<file path="src/rtl/jtframe_rom_nslot_cache.sv">
// Shares one SDRAM read bank among up to four ROM slots, each holding a one-word hit cache.
// A fixed-priority or round-robin arbiter keeps a single read outstanding at a time.
module jtframe_rom_nslot_cache #(
  parameter int          SLOTS        = 2,
  parameter int          SLOT0_DW     = 8,
  parameter int          SLOT1_DW     = 8,
  parameter int          SLOT2_DW     = 8,
  parameter int          SLOT3_DW     = 8,
  parameter int          SLOT0_AW     = 16,
  parameter int          SLOT1_AW     = 16,
  parameter int          SLOT2_AW     = 16,
  parameter int          SLOT3_AW     = 16,
  parameter logic [21:0] SLOT0_OFFSET = 22'h0,
  parameter logic [21:0] SLOT1_OFFSET = 22'h0,
  parameter logic [21:0] SLOT2_OFFSET = 22'h0,
  parameter logic [21:0] SLOT3_OFFSET = 22'h0,
  parameter int          RR           = 0
) (
  input  logic                clk,
  input  logic                rst_n,
  input  logic                flush,
  input  logic                slot0_cs,
  input  logic [SLOT0_AW-1:0] slot0_addr,
  output logic [SLOT0_DW-1:0] slot0_dout,
  output logic                slot0_ok,
  input  logic                slot1_cs,
  input  logic [SLOT1_AW-1:0] slot1_addr,
  output logic [SLOT1_DW-1:0] slot1_dout,
  output logic                slot1_ok,
  input  logic                slot2_cs,
  input  logic [SLOT2_AW-1:0] slot2_addr,
  output logic [SLOT2_DW-1:0] slot2_dout,
  output logic                slot2_ok,
  input  logic                slot3_cs,
  input  logic [SLOT3_AW-1:0] slot3_addr,
  output logic [SLOT3_DW-1:0] slot3_dout,
  output logic                slot3_ok,
  output logic [21:0]         sdram_addr,
  output logic                sdram_req,
  input  logic                sdram_ack,
  input  logic                data_dst,
  input  logic                data_rdy,
  input  logic [15:0]         data_read
);

  typedef enum logic [1:0] {IDLE, REQ, WAIT} state_t;

  localparam int          DW [4]  = '{SLOT0_DW, SLOT1_DW, SLOT2_DW, SLOT3_DW};
  localparam logic [21:0] OFS [4] = '{SLOT0_OFFSET, SLOT1_OFFSET, SLOT2_OFFSET, SLOT3_OFFSET};
  localparam logic [3:0]  EN      = 4'((1 << SLOTS) - 1);

  state_t      r_state, w_next;
  logic [31:0] w_araw  [4];
  logic [21:0] w_waddr [4];
  logic [31:0] w_dout  [4];
  logic [21:0] r_tag   [4];
  logic [31:0] r_data  [4];
  logic [3:0]  w_cs, w_hit, w_miss, r_valid;
  logic [1:0]  r_slot, w_win;
  logic        w_found;
  int          w_idx;
  logic [31:0] r_buf, w_fill;
  logic        r_cnt;
  logic [21:0] r_addr;
  logic        r_req;

  assign w_araw[0] = 32'(slot0_addr);
  assign w_araw[1] = 32'(slot1_addr);
  assign w_araw[2] = 32'(slot2_addr);
  assign w_araw[3] = 32'(slot3_addr);
  assign w_cs      = {slot3_cs, slot2_cs, slot1_cs, slot0_cs};

  // Per-slot word address, hit test and data lane selection
  for (genvar n = 0; n < 4; n++) begin : g_slot
    assign w_waddr[n] = ((DW[n] == 8)  ? 22'(w_araw[n] >> 1) :
                         (DW[n] == 32) ? 22'(w_araw[n] << 1) :
                                         22'(w_araw[n])) + OFS[n];
    assign w_hit[n]   = EN[n] & w_cs[n] & r_valid[n] & (r_tag[n] == w_waddr[n]);
    assign w_dout[n]  = !EN[n]        ? 32'd0 :
                        (DW[n] == 8)  ? {24'd0, (w_araw[n][0] ? r_data[n][15:8] : r_data[n][7:0])} :
                        (DW[n] == 16) ? {16'd0, r_data[n][15:0]} :
                                        r_data[n];
  end

  assign w_miss     = EN & w_cs & ~w_hit;
  assign slot0_ok   = w_hit[0];
  assign slot1_ok   = w_hit[1];
  assign slot2_ok   = w_hit[2];
  assign slot3_ok   = w_hit[3];
  assign slot0_dout = w_dout[0][SLOT0_DW-1:0];
  assign slot1_dout = w_dout[1][SLOT1_DW-1:0];
  assign slot2_dout = w_dout[2][SLOT2_DW-1:0];
  assign slot3_dout = w_dout[3][SLOT3_DW-1:0];
  assign sdram_addr = r_addr;
  assign sdram_req  = r_req;

  // Round-robin search starts just after the slot served last
  always_comb begin
    w_found = 1'b0;
    w_win   = 2'd0;
    w_idx   = 0;
    for (int k = 0; k < 4; k++) begin
      if (k < SLOTS) begin
        w_idx = (RR != 0) ? int'(r_slot) + 1 + k : k;
        if (w_idx >= SLOTS) w_idx = w_idx - SLOTS;
        if (!w_found && w_miss[w_idx[1:0]]) begin
          w_found = 1'b1;
          w_win   = w_idx[1:0];
        end
      end
    end
  end

  always_comb begin
    w_fill = r_buf;
    if (data_dst) begin
      if (r_cnt) w_fill[31:16] = data_read;
      else       w_fill[15:0]  = data_read;
    end
  end

  always_comb begin
    w_next = r_state;
    case (r_state)
      IDLE:    if (w_found)   w_next = REQ;
      REQ:     if (sdram_ack) w_next = WAIT;
      WAIT:    if (data_rdy)  w_next = IDLE;
      default: w_next = IDLE;
    endcase
  end

  always_ff @(posedge clk or negedge rst_n) begin
    if (!rst_n) r_state <= IDLE;
    else        r_state <= w_next;
  end

  // A fill in the same cycle as flush re-validates its own slot after the clear
  always_ff @(posedge clk or negedge rst_n) begin
    if (!rst_n) begin
      r_valid <= 4'd0;
      r_slot  <= 2'd0;
      r_addr  <= 22'd0;
      r_req   <= 1'b0;
      r_cnt   <= 1'b0;
      r_buf   <= 32'd0;
      for (int n = 0; n < 4; n++) begin
        r_tag[n]  <= 22'd0;
        r_data[n] <= 32'd0;
      end
    end else begin
      if (flush) r_valid <= 4'd0;
      case (r_state)
        IDLE: if (w_found) begin
          r_slot <= w_win;
          r_addr <= w_waddr[w_win];
          r_req  <= 1'b1;
          r_cnt  <= 1'b0;
          r_buf  <= 32'd0;
        end
        REQ: if (sdram_ack) r_req <= 1'b0;
        WAIT: begin
          if (data_dst) begin
            r_buf <= w_fill;
            r_cnt <= 1'b1;
          end
          if (data_rdy) begin
            r_data[r_slot]  <= w_fill;
            r_tag[r_slot]   <= r_addr;
            r_valid[r_slot] <= 1'b1;
          end
        end
        default: ;
      endcase
    end
  end

endmodule

</file>
<file path="config.mk">
export PLATFORM = ihp-sg13g2
export DESIGN_NAME = jtframe_rom_nslot_cache
export DESIGN_NICKNAME = d
export VERILOG_FILES = /design/src/rtl/jtframe_rom_nslot_cache.sv
export SDC_FILE = /design/constraint.sdc
export NUM_CORES = 1
export LEC_CHECK = 0
export ABC_CLOCK_PERIOD_IN_PS = 2000
export BUFFER_PORTS_ARGS = -buffer_cell sg13g2_buf_4
export CAP_MARGIN = 30
export CORE_AREA = 20 20 125 170
export CTS_BUF_LIST = sg13g2_buf_8
export CTS_CLUSTER_SIZE = 4
export DETAILED_ROUTE_END_ITERATION = 8
export DIE_AREA = 0 0 145 190
export PLACE_DENSITY = 0.9
export SYNTH_ARGS = -nofsm -noshare
export SYNTH_HDL_FRONTEND = slang
export SYNTH_SLANG_ARGS = --single-unit
export TNS_END_PERCENT = 1
</file>
<file path="constraint.sdc">
create_clock -name clk -period 2 [get_ports clk]
set_input_delay 0.1 -clock clk [delete_from_list [all_inputs] [get_ports clk]]
set_output_delay 0.1 -clock clk [all_outputs]
set_load 0.02 [all_outputs]
</file>
<file path="ihp-sg13g2_excerpts/config.mk">
# From ihp-sg13g2/config.mk (excerpt)
# A value set with ?= is a default, which the design's own settings replace.
export DONT_USE_CELLS += \
sg13g2_lgcp_1 \
sg13g2_sighold \
sg13g2_slgcp_1 \
sg13g2_dfrbp_2
export IO_PLACER_V ?= Metal2
export IO_PLACER_H ?= Metal3
export CORE_MARGIN ?= 17.5
export PLACE_DENSITY ?= 0.65
export MIN_ROUTING_LAYER    ?= Metal2
export MAX_ROUTING_LAYER    ?= Metal5
</file>
<file path="ihp-sg13g2_excerpts/tech.lef">
# From ihp-sg13g2/lef/sg13g2_tech.lef (excerpt)
LAYER Metal2
  TYPE ROUTING ;
  DIRECTION VERTICAL ;
  PITCH 0.48 ;
  WIDTH 0.20 ;
END Metal2
LAYER Metal3
  TYPE ROUTING ;
  DIRECTION HORIZONTAL ;
  PITCH 0.42 ;
  WIDTH 0.20 ;
END Metal3
LAYER Metal4
  TYPE ROUTING ;
  DIRECTION VERTICAL ;
  PITCH 0.48 ;
  WIDTH 0.20 ;
END Metal4
LAYER Metal5
  TYPE ROUTING ;
  DIRECTION HORIZONTAL ;
  PITCH 0.42 ;
  WIDTH 0.20 ;
END Metal5
# From ihp-sg13g2/lef/sg13g2_stdcell.lef (excerpt)
SITE CoreSite
  CLASS CORE ;
  SIZE 0.48 BY 3.78 ;
END CoreSite
</file>
<file path="ihp-sg13g2_excerpts/setRC.tcl">
# From ihp-sg13g2/setRC.tcl (excerpt)
# kohm/um and pF/um, for estimates until the routed wires are extracted.
set_layer_rc -layer Metal2 -resistance 2.53519E-03 -capacitance 1.69121E-04
set_layer_rc -layer Metal3 -resistance 1.54329E-03 -capacitance 1.82832E-04
set_layer_rc -layer Metal4 -resistance 6.31424E-04 -capacitance 1.66454E-04
set_layer_rc -layer Metal5 -resistance 6.84051E-04 -capacitance 8.57431E-05
set_wire_rc -signal -resistance 2.07259E-03 -capacitance 1.73072E-04
set_wire_rc -clock -resistance 2.48603E-03 -capacitance 1.44812E-04
</file>
<file path="ihp-sg13g2_excerpts/cells.lib">
/* An excerpt, not the whole library; the values are those that the flow read. It holds, for a
   selection of cell families, the type with the most total area after synthesis of the first run.
   It also covers part of the worst setup path after layout of the first run. Some of that path's
   arcs have their delay table, with only the index points near the path's slews and loads. Of an
   arc's conditions, only those that set its delay on the path are kept. Further tables are
   examples, with their first few index points only. Everything else is left out. */
/* ihp-sg13g2/lib/sg13g2_stdcell_typ_1p20V_25C.lib */
library (sg13g2_stdcell_typ_1p20V_25C) {
  delay_model : table_lookup;
  capacitive_load_unit (1,pf);
  leakage_power_unit : "1pW";
  time_unit : "1ns";
  voltage_unit : "1V";
  input_threshold_pct_fall : 50;
  input_threshold_pct_rise : 50;
  nom_temperature : 25;
  nom_voltage : 1.2;
  output_threshold_pct_fall : 50;
  output_threshold_pct_rise : 50;
  slew_lower_threshold_pct_fall : 20;
  slew_lower_threshold_pct_rise : 20;
  slew_upper_threshold_pct_fall : 80;
  slew_upper_threshold_pct_rise : 80;
  operating_conditions (sg13g2_stdcell_typ_1p20V_25C) {
    process : 1;
    temperature : 25;
    voltage : 1.2;
  }
  power_lut_template (POWER_7x7ds1) {
    variable_1 : input_transition_time;
    variable_2 : total_output_net_capacitance;
  }
  lu_table_template (TIMING_DELAY_7x7ds1) {
    variable_1 : input_net_transition;
    variable_2 : total_output_net_capacitance;
  }
  power_lut_template (passive_POWER_7x1ds1) {
    variable_1 : input_transition_time;
  }
  cell (sg13g2_a21oi_1) {
    area : 9.072;
    cell_leakage_power : 114.477;
    pin (Y) {
      direction : "output";
      function : "!((A1*A2)+B1)";
      max_capacitance : 0.3;
    }
    pin (A1) {
      direction : "input";
      capacitance : 0.00301392;
    }
    pin (A2) {
      direction : "input";
      capacitance : 0.00304949;
    }
    pin (B1) {
      direction : "input";
      capacitance : 0.00287829;
    }
  }
  cell (sg13g2_a22oi_1) {
    area : 10.8486;
    pin (Y) {
      direction : "output";
      function : "!((A1*A2)+(B1*B2))";
      max_capacitance : 0.3;
      timing () {
        related_pin : "B1";
        timing_sense : negative_unate;
        timing_type : combinational;
        when : "(A1 * !A2)";
        cell_fall (TIMING_DELAY_7x7ds1) {
          index_1 ("0.0186, 0.0966");
          index_2 ("0.001, 0.0234");
          values ( \
            "0.0392895, 0.132523", \
            "0.0650739, 0.169775" \
          );
        }
      }
    }
    pin (A1) {
      direction : "input";
      capacitance : 0.00310361;
    }
    pin (A2) {
      direction : "input";
      capacitance : 0.00309569;
    }
    pin (B1) {
      direction : "input";
      capacitance : 0.00303787;
    }
    pin (B2) {
      direction : "input";
      capacitance : 0.00301539;
    }
  }
  cell (sg13g2_buf_4) {
    area : 14.5152;
    pin (X) {
      direction : "output";
      function : "A";
      max_capacitance : 1.2;
      timing () {
        related_pin : "A";
        timing_sense : positive_unate;
        timing_type : combinational;
        cell_rise (TIMING_DELAY_7x7ds1) {
          index_1 ("0.6408, 1.263, 2.5074");
          index_2 ("0.001, 0.0936");
          values ( \
            "0.250398, 0.343617", \
            "0.343592, 0.452729", \
            "0.476174, 0.609273" \
          );
        }
      }
    }
    pin (A) {
      direction : "input";
      capacitance : 0.00370215;
    }
  }
  cell (sg13g2_dfrbpq_1) {
    area : 48.9888;
    cell_leakage_power : 510.516;
    pin (Q) {
      direction : "output";
      function : "IQ";
      max_capacitance : 0.3;
      timing () {
        related_pin : "CLK";
        timing_sense : non_unate;
        timing_type : rising_edge;
        cell_fall (TIMING_DELAY_7x7ds1) {
          index_1 ("0.0186, 0.0966");
          index_2 ("0.001, 0.0234");
          values ( \
            "0.154285, 0.209118", \
            "0.191894, 0.246853" \
          );
        }
      }
    }
    pin (CLK) {
      direction : "input";
      capacitance : 0.00276968;
      internal_power () {
        rise_power (passive_POWER_7x1ds1) {
          index_1 ("0.0186, 0.0966");
          values ( \
            "0.0110468, 0.0106605" \
          );
        }
      }
    }
    pin (D) {
      direction : "input";
      capacitance : 0.00141962;
    }
    pin (RESET_B) {
      direction : "input";
      capacitance : 0.00508666;
    }
    ff (IQ,IQN) {
      clear : "RESET_B'";
      clocked_on : "CLK";
      next_state : "D";
    }
  }
  cell (sg13g2_mux2_1) {
    area : 18.144;
    cell_leakage_power : 246.339;
    pin (X) {
      direction : "output";
      function : "(!S*A0)+(S*A1)";
      max_capacitance : 0.3;
      internal_power () {
        related_pin : "S";
        rise_power (POWER_7x7ds1) {
          index_1 ("0.0186, 0.0966, 0.174");
          index_2 ("0.001, 0.0234, 0.039");
          values ( \
            "0.00907677, 0.00945737, 0.00948487", \
            "0.00898543, 0.00934673, 0.00940513", \
            "0.00895423, 0.00924473, 0.00930633" \
          );
        }
      }
    }
    pin (A0) {
      direction : "input";
      capacitance : 0.00278055;
    }
    pin (A1) {
      direction : "input";
      capacitance : 0.00288461;
    }
    pin (S) {
      direction : "input";
      capacitance : 0.00505031;
    }
  }
  cell (sg13g2_nand4_1) {
    area : 10.8864;
    pin (Y) {
      direction : "output";
      function : "!(A*B*C*D)";
      max_capacitance : 0.3;
      timing () {
        related_pin : "D";
        timing_sense : negative_unate;
        timing_type : combinational;
        cell_rise (TIMING_DELAY_7x7ds1) {
          index_1 ("0.0186, 0.0966, 0.174");
          index_2 ("0.001, 0.0234, 0.039");
          values ( \
            "0.0341768, 0.100116, 0.144279", \
            "0.0675785, 0.143957, 0.188561", \
            "0.0875561, 0.180406, 0.228904" \
          );
        }
      }
    }
    pin (A) {
      direction : "input";
      capacitance : 0.00287103;
    }
    pin (B) {
      direction : "input";
      capacitance : 0.00301034;
    }
    pin (C) {
      direction : "input";
      capacitance : 0.00302907;
    }
    pin (D) {
      direction : "input";
      capacitance : 0.00299934;
    }
  }
  cell (sg13g2_o21ai_1) {
    area : 9.072;
    pin (Y) {
      direction : "output";
      function : "!((A1+A2)*B1)";
      max_capacitance : 0.3;
      timing () {
        related_pin : "A2";
        timing_sense : negative_unate;
        timing_type : combinational;
        cell_fall (TIMING_DELAY_7x7ds1) {
          index_1 ("0.0186, 0.0966, 0.174");
          index_2 ("0.001, 0.0234");
          values ( \
            "0.0393224, 0.133673", \
            "0.0625656, 0.168741", \
            "0.0752713, 0.197652" \
          );
        }
      }
    }
    pin (A1) {
      direction : "input";
      capacitance : 0.00337155;
    }
    pin (A2) {
      direction : "input";
      capacitance : 0.0033406;
    }
    pin (B1) {
      direction : "input";
      capacitance : 0.00320963;
    }
  }
}
</file>
### Word-level counts from Yosys, hierarchy flattened

Index checks and enable logic that the tools add are counted.

| word-level totals | value |
|---|---|
| register bits | 280 |
| output and inout bits | 59 |

| cells by class | value |
|---|---|
| reductions and logical operators | 12 |
| bitwise logic cells | 9 |
| eq/ne operators | 8 |
| multiplexer cells | 35 |
| order comparisons | 5 |

Operators with widths:

| cell | number |
|---|---|
| 128-bit bitwise mux | 1 |
| 32-bit 2-to-1 mux | 4 |
| 88-bit bitwise mux | 1 |
| 22-bit 2-to-1 mux | 3 |
| 32-bit demux with 2-bit select | 1 |
| 32-bit one-hot mux with 2 select lines | 1 |
| 22-bit binary-select mux with 2-bit select | 1 |
| 22-bit demux with 2-bit select | 1 |
| 22-bit by 15-bit == test with 1-bit output | 2 |
| 16-bit 2-to-1 mux | 2 |
| 8-bit 2-to-1 mux | 2 |
| 4-bit 2-to-1 mux | 3 |
| 3-bit AND reduction | 3 |
| 1-bit 2-to-1 mux | 8 |
| 2-bit != test, second input constant | 4 |
| 3-bit greater-or-equal comparator, second input constant | 2 |
| 2-bit 2-to-1 mux | 3 |
| 2-bit one-hot mux with 3 select lines | 1 |
| 1-bit bitwise AND | 4 |
| 4-bit bitwise OR | 1 |
| 1-bit one-hot mux with 2 select lines | 2 |
| 2-bit AND reduction | 2 |
| 2-bit nonzero test | 2 |
| 1-bit logical AND | 3 |
| other kinds (12) | 12 |

### Depth between registers and ports, before layout

Gate-level depths: netlist of the first run.

| logic depth | value |
|---|---|
| depth after elaboration | 12 |
| depth in mapped cells | 9 |
| gate-level depth less buffers | 6 |

### Worst setup path before layout of the first run

No wires, ideal clock.

| path | value |
|---|---|
| path kind | reg-to-reg |
| from | reg r_tag[78] in the netlist's numbering |
| to | reg r_addr[10] (netlist: sdram_addr[10]) |
| data arrival time | 1.188 ns |
| path slack | 0.686 ns |
| setup time | 0.126 ns |
| buffers on the path | 3 |
| cell stages (with the launch flop) | 10 |
| required time | 1.874 ns |
| cell sequence | dfrbpq_1 xor2_1 nor4_1 nand4_1 and3_1 buf_4 nand2b_2 buf_8 buf_16 o21ai_1 |

| between the ends | value |
|---|---|
| longest elaborated chain between the ends | 12 |

RTL lines:

| element | line | text |
|---|---|---|
| from (decl) | 56 | `logic [21:0] r_tag [4];` |
| from (signal, indexed assignment) | 168 | `r_tag[r_slot] <= r_addr;` |
| 22-bit by 15-bit == test with 1-bit output * | 78 | `assign w_hit[n] = EN[n] & w_cs[n] & r_valid[n] & (r_tag[n] == w_waddr[n]);` |
| 1-bit bitwise AND * | 78 |  |
| 2-bit inverter * | 85 | `assign w_miss = EN & w_cs & ~w_hit;` |
| 2-bit bitwise AND * | 85 |  |
| 1-bit 2-to-1 mux * | 106 | `if (!w_found && w_miss[w_idx[1:0]]) begin` |
| 1-bit zero test | 106 |  |
| 1-bit logical AND | 106 |  |
| 1-bit 2-to-1 mux | 106 |  |
| 1-bit inverter with 3-bit output (implied by the code) | 155 | `r_addr <= w_waddr[w_win];` |
| 22-bit binary-select mux with 2-bit select | 155 |  |
| 22-bit 2-to-1 mux (implied by the code) (2 in a row) | 155 |  |
| to (signal assigned) | 155 |  |
| to (decl) | 64 | `logic [21:0] r_addr;` |

Mark *: on every way between the ends. The rest lies on a longest branch, timed or not. The select of a mux whose other input is x is not followed.
A chain may end at the register's enable or synchronous reset.

### Worst setup path in the final report of the first run

| path | value |
|---|---|
| from | reg r_tag[50] in the netlist's numbering |
| to | reg r_buf[1] |

| between the ends | value |
|---|---|
| longest elaborated chain between the ends | 8 |

RTL lines:

| element | line | text |
|---|---|---|
| 22-bit by 15-bit == test with 1-bit output | 78 |  |
| 1-bit bitwise AND | 78 |  |
| 2-bit inverter | 85 |  |
| 2-bit bitwise AND | 85 |  |
| 1-bit logical AND | 106 |  |
| 1-bit 2-to-1 mux | 106 |  |
| 2-bit != test (no line) | -- |  |
| 3-bit AND reduction (no line) | -- |  |
| to (signal assigned) | 163 | `r_buf <= w_fill;` |
| to (decl) | 62 | `logic [31:0] r_buf, w_fill;` |

Every way passes these cells.

### Cells and area after synthesis of the first run, for the excerpt's cell types

Instances and area:

| cell type | number | area of all instances (um^2) |
|---|---|---|
| dfrbpq_1 | 100 | 4898.9 |
| mux2_1 | 46 | 834.6 |
| a21oi_1 | 49 | 444.5 |
| o21ai_1 | 36 | 326.6 |
| a22oi_1 | 17 | 184.4 |
| nand4_1 | 9 | 98.0 |
| buf_4 | 2 | 29.0 |
| other types (19) | 215 | 1908.7 |
| all cells | 474 | 8724.8 |

### Cell delays on the worst setup path of the routed design of the first run

With extracted wires. A load is pins plus wire; the timer also models wire resistance, so a delay can differ from the table's value at that load.

| start of the path | value |
|---|---|
| path kind | reg-to-reg |
| launch clock arrival | 0.2255 ns |

Arc by arc:

| cell type | pins | transitions | wire delay to the input (ns) | input transition (ns) | output load (pF) | cell delay (ns) | output arrival (ns) |
|---|---|---|---|---|---|---|---|
| dfrbpq_1 | CLK to Q | rise to fall | 0.0000 | 0.0312 | 0.0105 | 0.1837 | 0.4092 |
| xnor2_1 | A to Y | fall to fall | 0.0000 | 0.0409 | 0.0216 | 0.1699 | 0.5792 |
| nand4_1 | D to Y | fall to rise | 0.0006 | 0.1415 | 0.0094 | 0.1113 | 0.6910 |
| or4_1 | C to X | rise to rise | 0.0001 | 0.0813 | 0.0165 | 0.1418 | 0.8330 |
| a22oi_1 | B1 to Y | rise to fall | 0.0002 | 0.0780 | 0.0116 | 0.1070 | 0.9402 |
| a221oi_1 | A2 to Y | fall to rise | 0.0002 | 0.0914 | 0.0547 | 0.6221 | 1.5625 |
| buf_4 | A to X | rise to rise | 0.0016 | 0.7240 | 0.0454 | 0.3081 | 1.8721 |
| o21ai_1 | A2 to Y | rise to fall | 0.0005 | 0.0831 | 0.0044 | 0.0742 | 1.9468 |

| end of the path | value |
|---|---|
| data arrival time | 1.9469 ns |
| required time | 2.1071 ns |
| path slack | 0.1602 ns |

==> key figures, run 1 <==
Setup path
  • Worst path slowest cell: a221oi_1
  • Top Family by Delay on Critical Path: compound AO/OA/AOI/OAI gates
  • Peak fanout along the critical path: 8
  • Largest stage delay, worst path: between 0.6 and 0.7 ns
  • WS Path Type: flop to flop
  • Critical path arrival: about 2 ns
  • Startpoint Class: flop
  • CP endpoint kind: flop
  • Worst Path Required: about 2.1 ns
  • Bufs and invs on worst path: 1
  • Critical path, cell by cell: xnor2_1, nand4_1, or4_1, a22oi_1, a221oi_1, buf_4, o21ai_1

STA
  • Worst slew margin: 0.711
  • Fin crit period: around 1.8 ns
  • Max-fanout violation count: 1
  • Worst hold margin: roughly 0.038 ns
  • Max-slew violation count: 0
  • Final Hold Viols: 0
  • RSZ-0062 raised after global routing: no
  • Tcrit/Tclk final: 0.920
  • Fmax: between 0.5 and 0.6 GHz
  • Setup TNS Final: 0 ns
  • Worst-Margin Slew: a little over 0.7 ns
  • Final setup fails: 0
  • Worst Clk Skew: ~0.0030 ns

Cells and area
  • Area delta synth->final: 20.6%
  • N_diodes: 0
  • Layout Cells excl Fill: between 600 and 700
  • Share of layout cells above drive strength 1: 0.190
  • Post-route design area: 10500 µm²
  • Nets: about 690

Detailed routing
  • Via Count: between 3k and 4k
  • Antenna viol nets, final: 0
  • WL Metal4: ~660 µm
  • Drt total wl: 18300 µm
  • Metal3 WL: between 7000 and 8000 µm
  • DR iter-0 viols: approximately 220
  • Number of remaining DRC errors: 0
  • Avg Vias per Cell: around 6.2
  • DR pass1 iterations: 5
  • DRT Metal2 WL: between 10000 and 15000 µm
  • Routed WL per cell: about 30 µm

Yosys
  • Register area share after synthesis: 0.561
  • Top-count cell post-synth: dfrbpq_1
  • Top cell type's share of synthesized area: 0.561
  • Synth top area cells: dfrbpq_1 56%, mux2_1 9.6%, a21oi_1 5.1%
  • Synth Register Bits: 100
  • Post-synth top cells: 100 x dfrbpq_1, 52 x nor2_1, 49 x a21oi_1
  • Post-synth cell types: 26
  • Ys Warns: 1
  • Top_reg_cell synth: dfrbpq_1
  • Netlist Area Pre-Place: roughly 8700 µm²
  • Yosys top cell by area: dfrbpq_1
  • Syn_area_per_cell: between 15 and 20 µm²
  • Post-synthesis instance total: roughly 470

Die
  • Die Span Y: ~190 µm
  • N_taps: 0
  • Top-level port count: between 100 and 150
  • Row cnt: 38
  • Die extent in x: 145 µm
  • Die area: ~28000 µm²
  • Core area: 15000 µm²
  • Initial core utilization: 0.581

Global route
  • Largest net degree at the start of global routing: 17
  • First-pass GRT wire length: roughly 29000 µm
  • Vias in the first global route: ~4k
  • Grt ovf: 0
  • Antenna violations before repair: 0
  • Global Route Usage Sum: 0.0930

Flow run
  • Maxcap violations: 0

Clocking
  • CTS Hold Bufs: 0
  • Clk buf depth: 2
  • Worst-path clk slew: around 0.03 ns
  • Latest clock arrival within the worst-skew pair: ~0.23 ns
  • Post-CTS Setup Bufs: 0
  • Clk sinks: 100
  • CTS Buf Count: 17
  • CTS tree: done
  • Clk root buf: buf_8
  • PostCTS Resize Cnt: 0
  • H-tree Lvls: 4

Pwr
  • IR drop worst, VDD: 10300 µV
  • Power Total: approximately 0.0075 W
  • PD cells: approximately 710 nW/µm²
  • Leakage: 356 nW

Placed design
  • DP HPWL: roughly 15000 µm
  • Placed insts: about 580
  • IO buf count: 89
  • Placed instance area: 10100 µm²
  • RePlAce Congestion: 0.553

Worst hold path
  • Worst min path class: input pin to flop

Run status
  • Failing checks: max-fanout violations
  • Run status: complete, but fails checks
==> layout by cell type, fill, tap and decap left out <==
cell / count
nand2_1: 24
inv_1: 46
nor2_1: 52
buf_4: 90
tielo: 25
xnor2_1: 15
a21o_1: 1
xor2_1: 15
nand2b_2: 1
and3_1: 1
mux2_1: 46
o21ai_1: 36
nor2b_1: 2
and2_1: 4
nor4_1: 5
dfrbpq_1: 100
a221oi_1: 3
nand2b_1: 6
buf_8: 17
a21oi_1: 49
a22oi_1: 17
nand4_1: 9
or4_1: 1
buf_2: 8
buf_1: 38
==> registers in the layout, summed over array words and instances, names as in the netlist <==
name,count
r_buf,16
r_cnt,1
r_data,32
r_slot,1
r_state,2
r_tag,30
r_valid,2
sdram_addr,15
sdram_req,1
==> cell families after synthesis <==
| group | after synthesis | synth area share |
|---|---|---|
| muxes | 46 | 0.0957 |
| buffers and inverters | 86 | 0.0782 |
| xor gates and xnor gates | 30 | 0.0499 |
| DFF | 100 | 0.561 |
| other | 1 | 0.000832 |
| and+or+nand+nor | 105 | 0.0979 |
| AOI/OAI and AO/OA | 106 | 0.116 |
==> final cells by class <==
cell class	count	area [µm²]
flip-flops and latches	100	4900
fillers	686	4510
multi-input cells	287	3140
clock buffers	17	401
clock inverters	12	65.3
tie cells	25	181
inverters	34	185
repair buffers	136	1650
==> tightest hold or removal path, stage by stage <==
cell and delay [ns]:
buf_4 0.06, nand2_1 0.03, o21ai_1 0.04
==> per-layer routing <==
| layer | vias up | global-route usage | part of all wire |
|---|---|---|---|
| Metal1 | 1895 | - | - |
| Metal2 | 1790 | 0.255 | 0.57 |
| Metal5 | - | 0 | 0.0013 |
| Metal4 | 2 | 0.00202 | 0.036 |
| Metal3 | 123 | 0.131 | 0.40 |
==> path summary, 6_finish.rpt <==
check                        endpoint          from  slack, ns  cells after the start
max                          r_buf[1]     r_tag[50]       0.16                      7
min                          r_buf[8]  data_read[8]       0.04                      3
max in group asynchronous   r_tag[45]         rst_n       1.22                      4
max reg2reg                  r_buf[1]     r_tag[50]       0.16                      7
min reg2reg                r_valid[0]    r_valid[0]       0.30                      2
min in group asynchronous  r_data[99]         rst_n       0.09                      1
==> where the power goes <==
group	switching (W)	total [W]	internal, W
Sequential	0.000364	0.00432	0.00396
Combinational	0.00104	0.00201	0.000970
Clock	0.000496	0.00113	0.000638
==> stage by stage <==
stage          worst slack (ns)  utilization
2_1_floorplan             0.686            -
3_3_place_gp              0.323        0.669
3_5_place_dp              0.252        0.669
4_1_cts                   0.229        0.700
5_1_grt                  0.0694        0.700
6_report                  0.160        0.700
Power figures use the tool's default switching activity.
==> run 2: changes to the inputs <==
Settings changed: MAX_ROUTING_LAYER from default to Metal4.
==> run 2 against run 1 <==
  * The flow still finishes with violations (max-fanout violations)
  * Worst setup slack better by 0.043 ns
  * Combinational power about the same
  * Non-clock buffer count unchanged
  * Core utilization unchanged
  * Sequential power about the same
  * Cell area unchanged
  * Clock skew up 0.0034 ns
  * Via count down 0.24%
  * Global-route usage up 3.7 points
  * Power about the same
  * First-iteration DRC count down 2.3%
  * Flip-flop and latch count unchanged
  * Largest cell class unchanged
==> key figures, run 2 (synthesis results as in run 1) <==
Setup path
  • Worst reg-to-reg path cell count: 7 (unchanged)
  • WS Path Type: flop to flop
  • Worst Path Required: 2.11 ns (about the same)
  • CP endpoint kind: flop
  • Critical path arrival: 1.91 ns (-0.04 ns)
  • Startpoint Class: flop
  • Peak fanout along the critical path: 8 (unchanged)

Cells and area
  • N_diodes: 0 (unchanged)
  • Layout Cells excl Fill: 611 (unchanged)
  • Multi-input gate area: 3140 µm² (unchanged)
  • Fillers: 686 (unchanged)
  • Commonest non-fill, non-tap cell in the layout: dfrbpq_1
  • Share of layout cells above drive strength 1: 0.190 (unchanged)
  • Largest registers: r_data x32, r_tag x30, r_buf x16
  • Register area: 4900 µm² (unchanged)
  • Nets: 691 (unchanged)
  • Reg with most FFs: r_data
  • Area delta synth->final: 20.6% (unchanged)
  • Largest register FFs: 32 (unchanged)
  • Leading cell types in the layout, fill and taps excluded: 100 x dfrbpq_1, 90 x buf_4, 52 x nor2_1, 49 x a21oi_1

Global route
  • Vias in the first global route: 4023 (+0.45%)
  • Largest net degree at the start of global routing: 17 (unchanged)
  • Antenna violations before repair: 0 (unchanged)
  • Global Route Usage Sum: 0.130 (+0.0368)
  • First-pass GRT wire length: 28800 µm (+0.40%)
  • Grt ovf: 0 (unchanged)

Die
  • Initial core utilization: 0.581 (unchanged)
  • Die extent in x: 145 µm (unchanged)
  • Die Span Y: 190 µm (unchanged)
  • Top-level port count: 149 (unchanged)
  • N_taps: 0 (unchanged)
  • Row cnt: 38 (unchanged)
  • Core area: 15000 µm² (unchanged)
  • Die area: 27600 µm² (unchanged)

STA
  • RSZ-0062 raised after global routing: no
  • Tcrit/Tclk final: 0.898 (-0.0214)
  • Worst slew margin: 0.718 (+0.00637)
  • Fmax: 0.557 GHz (+2.4%)
  • Worst Clk Skew: 0.00635 ns (+0.00336 ns)
  • Final setup fails: 0 (unchanged)
  • Max-fanout violation count: 1 (unchanged)
  • Max-slew violation count: 0 (unchanged)
  • Final Hold Viols: 0 (unchanged)
  • Worst hold margin: 0.0349 ns (-0.00292 ns)
  • Setup TNS Final: 0 ns (unchanged)
  • Worst-Margin Slew: 0.708 ns (-0.0160 ns)
  • Fin crit period: 1.80 ns (-0.0429 ns)

Detailed routing
  • WL Metal4: 813 µm (+23%)
  • DR pass1 iterations: 4 (-1)
  • Drt total wl: 18300 µm (-0.18%)
  • Metal3 WL: 7230 µm (-0.45%)
  • Antenna viol nets, final: 0 (unchanged)
  • DRT Metal2 WL: 10200 µm (-1.2%)
  • DR iter-0 viols: 210 (-2.3%)
  • Routed WL per cell: 29.9 µm (-0.18%)
  • Avg Vias per Cell: 6.22 (-0.24%)
  • Via Count: 3801 (-0.24%)
  • Number of remaining DRC errors: 0 (unchanged)

Pwr
  • P_sw: 0.00190 W (+0.14%)
  • Power Total: 0.00746 W (about the same)
  • Sequential Power Share: 0.579 (about the same)
  • PD cells: 709 nW/µm² (about the same)
  • Pint: 0.00556 W (about the same)
  • Leakage: 356 nW (unchanged)
  • Gate power share: 0.269 (about the same)
  • Clk pwr share: 0.152 (about the same)
  • IR drop worst, VDD: 10400 µV (+0.27%)
  • Sw Share: 0.255 (+0.000272)

Clocking
  • Worst-path clk slew: 0.03 ns (about the same)
  • CTS Hold Bufs: 0 (unchanged)
  • Clk buf depth: 2 (unchanged)
  • Post-CTS Setup Bufs: 0 (unchanged)
  • Clk root buf: buf_8
  • Latest clock arrival within the worst-skew pair: 0.23 ns (about the same)
  • H-tree Lvls: 4 (unchanged)
  • CTS tree: done
  • Clk sinks: 100 (unchanged)
  • CTS Buf Count: 17 (unchanged)
  • PostCTS Resize Cnt: 0 (unchanged)

Placed design
  • RePlAce Congestion: 0.679 (+23%)
  • DP HPWL: 14600 µm (unchanged)
  • Placed insts: 582 (unchanged)
  • IO buf count: 89 (unchanged)

Worst hold path
  • Worst min path class: input pin to flop
  • Hold path depth: 3 (unchanged)

Flow run
  • Maxcap violations: 0 (unchanged)

Run status
  • Run status: complete, but fails checks
  • Failing checks: max-fanout violations
-- run 2: cell counts in the layout (fill, tap and decap cells not counted) --
Identical to the previous run, type by type.
-- run 2: power by group through the flow --
| stage | Sequential (W) | Combinational (W) | Clock [W] |
|---|---|---|---|
| 3_3_place_gp | 0.00430 | 0.00192 | 0 |
| 6_report | 0.00432 | 0.00201 | 0.00114 |
| 3_5_place_dp | 0.00435 | 0.00199 | 0 |
| 2_1_floorplan | 0.00430 | 0.00125 | 0 |
| 4_1_cts | 0.00432 | 0.00202 | 0.00115 |
| 5_1_grt | 0.00438 | 0.00220 | 0.00122 |
-- run 2: area by class of cell --
type | count | share of cell area
clock buffers | 17 | 0.0381
multi-input cells | 287 | 0.298
clock inverters | 12 | 0.00621
inverters | 34 | 0.0176
flip-flops and latches | 100 | 0.466
repair buffers | 136 | 0.157
tie cells | 25 | 0.0172
-- run 2: worst max-delay path, cell delays in order, from the launching register on --
cell	delay [ns]
dfrbpq_1	0.19
xnor2_1	0.15
nand4_1	0.10
or4_1	0.14
a22oi_1	0.10
a221oi_1	0.61
buf_4	0.30
o21ai_1	0.07
-- run 2: path summary, 6_finish.rpt --
check / start / to / slack [ns]
max: r_tag[54] / r_buf[1] / 0.20
min: data_read[8] / r_buf[8] / 0.03
max reg2reg: r_tag[54] / r_buf[1] / 0.20
min reg2reg: r_valid[0] / r_valid[0] / 0.30
max in group asynchronous: rst_n / r_tag[45] / 1.21
min in group asynchronous: rst_n / r_data[99] / 0.08
-- run 2: per-stage QoR --
| stage | util | setup WS [ns] | instance area, µm² |
|---|---|---|---|
| after floorplan | - | 0.686 | 8900 |
| after global placement | 0.669 | 0.323 | 10100 |
| after detailed placement | 0.669 | 0.252 | 10100 |
| after CTS | 0.700 | 0.229 | 10500 |
| after global routing | 0.700 | 0.0720 | 10500 |
| final | 0.700 | 0.203 | 10500 |
-- run 2: routing by layer --
| layer | GRT usage | part of all wire |
|---|---|---|
| Metal2 | 0.260 | 0.56 |
| Metal3 | 0.128 | 0.40 |
| Metal4 | 0.00202 | 0.044 |
| Metal5 | - | 0 |
==> run 3: changes to the inputs <==
Settings changed: CTS_BUF_LIST sg13g2_buf_8 to sg13g2_buf_4, CTS_CLUSTER_DIAMETER from default to 100.
==> run 3 against run 2 <==
  * The run still ends with max-fanout violations unresolved
  * Clock skew down 0.0011 ns
  * Power down 4.5%
  * Register-to-register slack better by 0.03 ns
  * Sequential share of layout area down 1.2 points
  * Final cell count up 4.3%
  * Fmax down 1.0%
==> key figures, run 3 (synthesis results as in run 1) <==
Die
  • Top-level port count: 149 (unchanged)
  • Die area: 27600 µm² (unchanged)
  • Initial core utilization: 0.581 (unchanged)
  • N_taps: 0 (unchanged)
  • Core area: 15000 µm² (unchanged)
  • Row cnt: 38 (unchanged)
  • Die Span Y: 190 µm (unchanged)
  • Die extent in x: 145 µm (unchanged)

Clocking
  • Clk sinks: 100 (unchanged)
  • Clk root buf: buf_4
  • CTS Buf Count: 17 (unchanged)
  • Clk buf depth: 2 (unchanged)
  • Latest clock arrival within the worst-skew pair: 0.29 ns (+0.06 ns)
  • CTS tree: done
  • PostCTS Resize Cnt: 0 (unchanged)
  • H-tree Lvls: 4 (unchanged)
  • Worst-path clk slew: 0.05 ns (+0.02 ns)

Pwr
  • Gate power share: 0.288 (+0.019)
  • Clk pwr share: 0.108 (-0.044)
  • Leakage: 345 nW (-3.2%)
  • PD cells: 661 nW/µm² (-6.9%)
  • Power Total: 0.00713 W (-4.5%)
  • Sequential Power Share: 0.605 (+0.026)
  • Sw Share: 0.261 (+0.00647)
  • Pint: 0.00527 W (-5.3%)
  • P_sw: 0.00186 W (-2.0%)
  • IR drop worst, VDD: 8960 µV (-14%)

Cells and area
  • Largest register FFs: 32 (unchanged)
  • Largest registers: r_data x32, r_tag x30, r_buf x16
  • Area delta synth->final: 23.7%
  • Nets: 717 (+3.8%)
  • Share of layout cells above drive strength 1: 0.182 (-0.00775)
  • Commonest non-fill, non-tap cell in the layout: buf_4
  • Layout Cells excl Fill: 637 (+4.3%)
  • Reg with most FFs: r_data
  • N_diodes: 0 (unchanged)
  • Leading cell types in the layout, fill and taps excluded: 107 x buf_4, 100 x dfrbpq_1, 52 x nor2_1, 49 x a21oi_1
  • Fillers: 656 (-4.4%)

STA
  • RSZ-0062 raised after global routing: no
  • Worst Clk Skew: 0.00522 ns (-0.00112 ns)
  • Worst-Margin Slew: 0.678 ns (-0.0302 ns)
  • Fmax: 0.551 GHz (-1.0%)
  • Max-fanout violation count: 1 (unchanged)
  • Setup TNS Final: 0 ns (unchanged)
  • Tcrit/Tclk final: 0.908 (+0.00933)
  • Fin crit period: 1.82 ns (+0.0187 ns)
  • Final setup fails: 0 (unchanged)
  • Final Hold Viols: 0 (unchanged)
  • Worst slew margin: 0.730 (+0.0120)
  • Max-slew violation count: 0 (unchanged)

Global route
  • Global Route Usage Sum: 0.131 (+0.00126)
  • Largest net degree at the start of global routing: 17 (unchanged)
  • Grt ovf: 0 (unchanged)
  • Antenna violations before repair: 0 (unchanged)
  • First-pass GRT wire length: 29100 µm (+1.4%)
  • Vias in the first global route: 4098 (+1.9%)

Detailed routing
  • DR iter-0 viols: 221 (+5.2%)
  • Antenna viol nets, final: 0 (unchanged)
  • DR pass1 iterations: 4 (unchanged)
  • Routed WL per cell: 29.7 µm (-0.61%)
  • Number of remaining DRC errors: 0 (unchanged)
  • Drt total wl: 18900 µm (+3.6%)
  • Avg Vias per Cell: 6.14 (-1.3%)
  • Via Count: 3913 (+2.9%)

Setup path
  • Peak fanout along the critical path: 8 (unchanged)
  • Critical path, cell by cell: dlygate4sd3_1, buf_4, xnor2_1, nand4_1, or4_1, a22oi_1, a221oi_1, buf_4, o21ai_1
  • Worst path slowest cell: a221oi_1
  • Top Family by Delay on Critical Path: compound AO/OA/AOI/OAI gates
  • Critical path arrival: 1.98 ns (+0.07 ns)
  • Startpoint Class: input pin
  • WS Path Type: input pin to flop
  • Worst Path Required: 2.17 ns (+0.06 ns)
  • Worst path most repeated cell: buf_4
  • CP endpoint kind: flop
  • Largest stage delay, worst path: 0.59 ns (-0.02 ns)
  • Bufs and invs on worst path: 3 (+2)

Worst hold path
  • Worst min path class: input pin to flop

Placed design
  • Placed insts: 582 (unchanged)
  • IO buf count: 89 (unchanged)
  • DP HPWL: 14600 µm (unchanged)
  • RePlAce Congestion: 0.679 (unchanged)

Flow run
  • Maxcap violations: 0 (unchanged)

Run status
  • Failing checks: max-fanout violations
  • Run status: complete, but fails checks
-- run 3: what timing repair did --
| action | in CTS | in global routing |
|---|---|---|
| endpoints found under the hold margin | 20 | 10 |
| setup buffers | 0 | 0 |
| hold buffers | 20 | 6 |
-- run 3: power by group through the flow --
stage | Clock [W] | Sequential [W] | Combinational (W)
after detailed placement | 0 | 0.00435 | 0.00199
after floorplan | 0 | 0.00430 | 0.00125
after global placement | 0 | 0.00430 | 0.00192
after CTS | 0.000779 | 0.00431 | 0.00203
after global routing | 0.000853 | 0.00437 | 0.00225
final | 0.000767 | 0.00431 | 0.00205
-- run 3: per-layer routing --
metal	GRT usage	wire, µm	share of wire
Metal5	-	0	0
Metal4	0.00118	820	0.043
Metal3	0.127	7340	0.39
Metal2	0.267	10800	0.57
-- run 3: final timing paths --
path                                start             to  slack (ns)  cells past startpoint
min                         slot1_addr[2]  sdram_addr[1]        0.02                      3
min reg2reg                    r_valid[0]     r_valid[0]        0.30                      2
max in group asynchronous           rst_n      r_tag[45]        0.90                      5
min in group asynchronous           rst_n     r_data[75]        0.40                      2
max                        slot1_addr[11]      r_buf[11]        0.18                      9
max reg2reg                     r_tag[54]      r_buf[11]        0.23                      7
-- run 3: cell type report --
cell class / count / area, µm² / area share
clock inverters: 12 / 65.3 / 0.00605
tie cells: 25 / 181 / 0.0168
flip-flops and latches: 100 / 4900 / 0.454
multi-input cells: 287 / 3140 / 0.291
inverters: 34 / 185 / 0.0171
repair buffers: 162 / 2080 / 0.193
clock buffers: 17 / 247 / 0.0229
-- run 3: per-stage QoR --
stage	setup slack [ns]	area (µm²)	hold slack, ns	util
6_report	0.184	10800	0.0174	0.718
5_1_grt	0.0868	10800	0.0000409	0.718
4_1_cts	0.221	10700	0.000750	0.712
3_5_place_dp	0.252	10100	0.268	0.669
3_3_place_gp	0.323	10100	0.264	0.669
2_1_floorplan	0.686	8900	0.196	-
-- run 3: tightest hold or removal path, stage by stage --
cell     delay, ns
buf_4         0.06
a22oi_1       0.06
o21ai_1       0.05
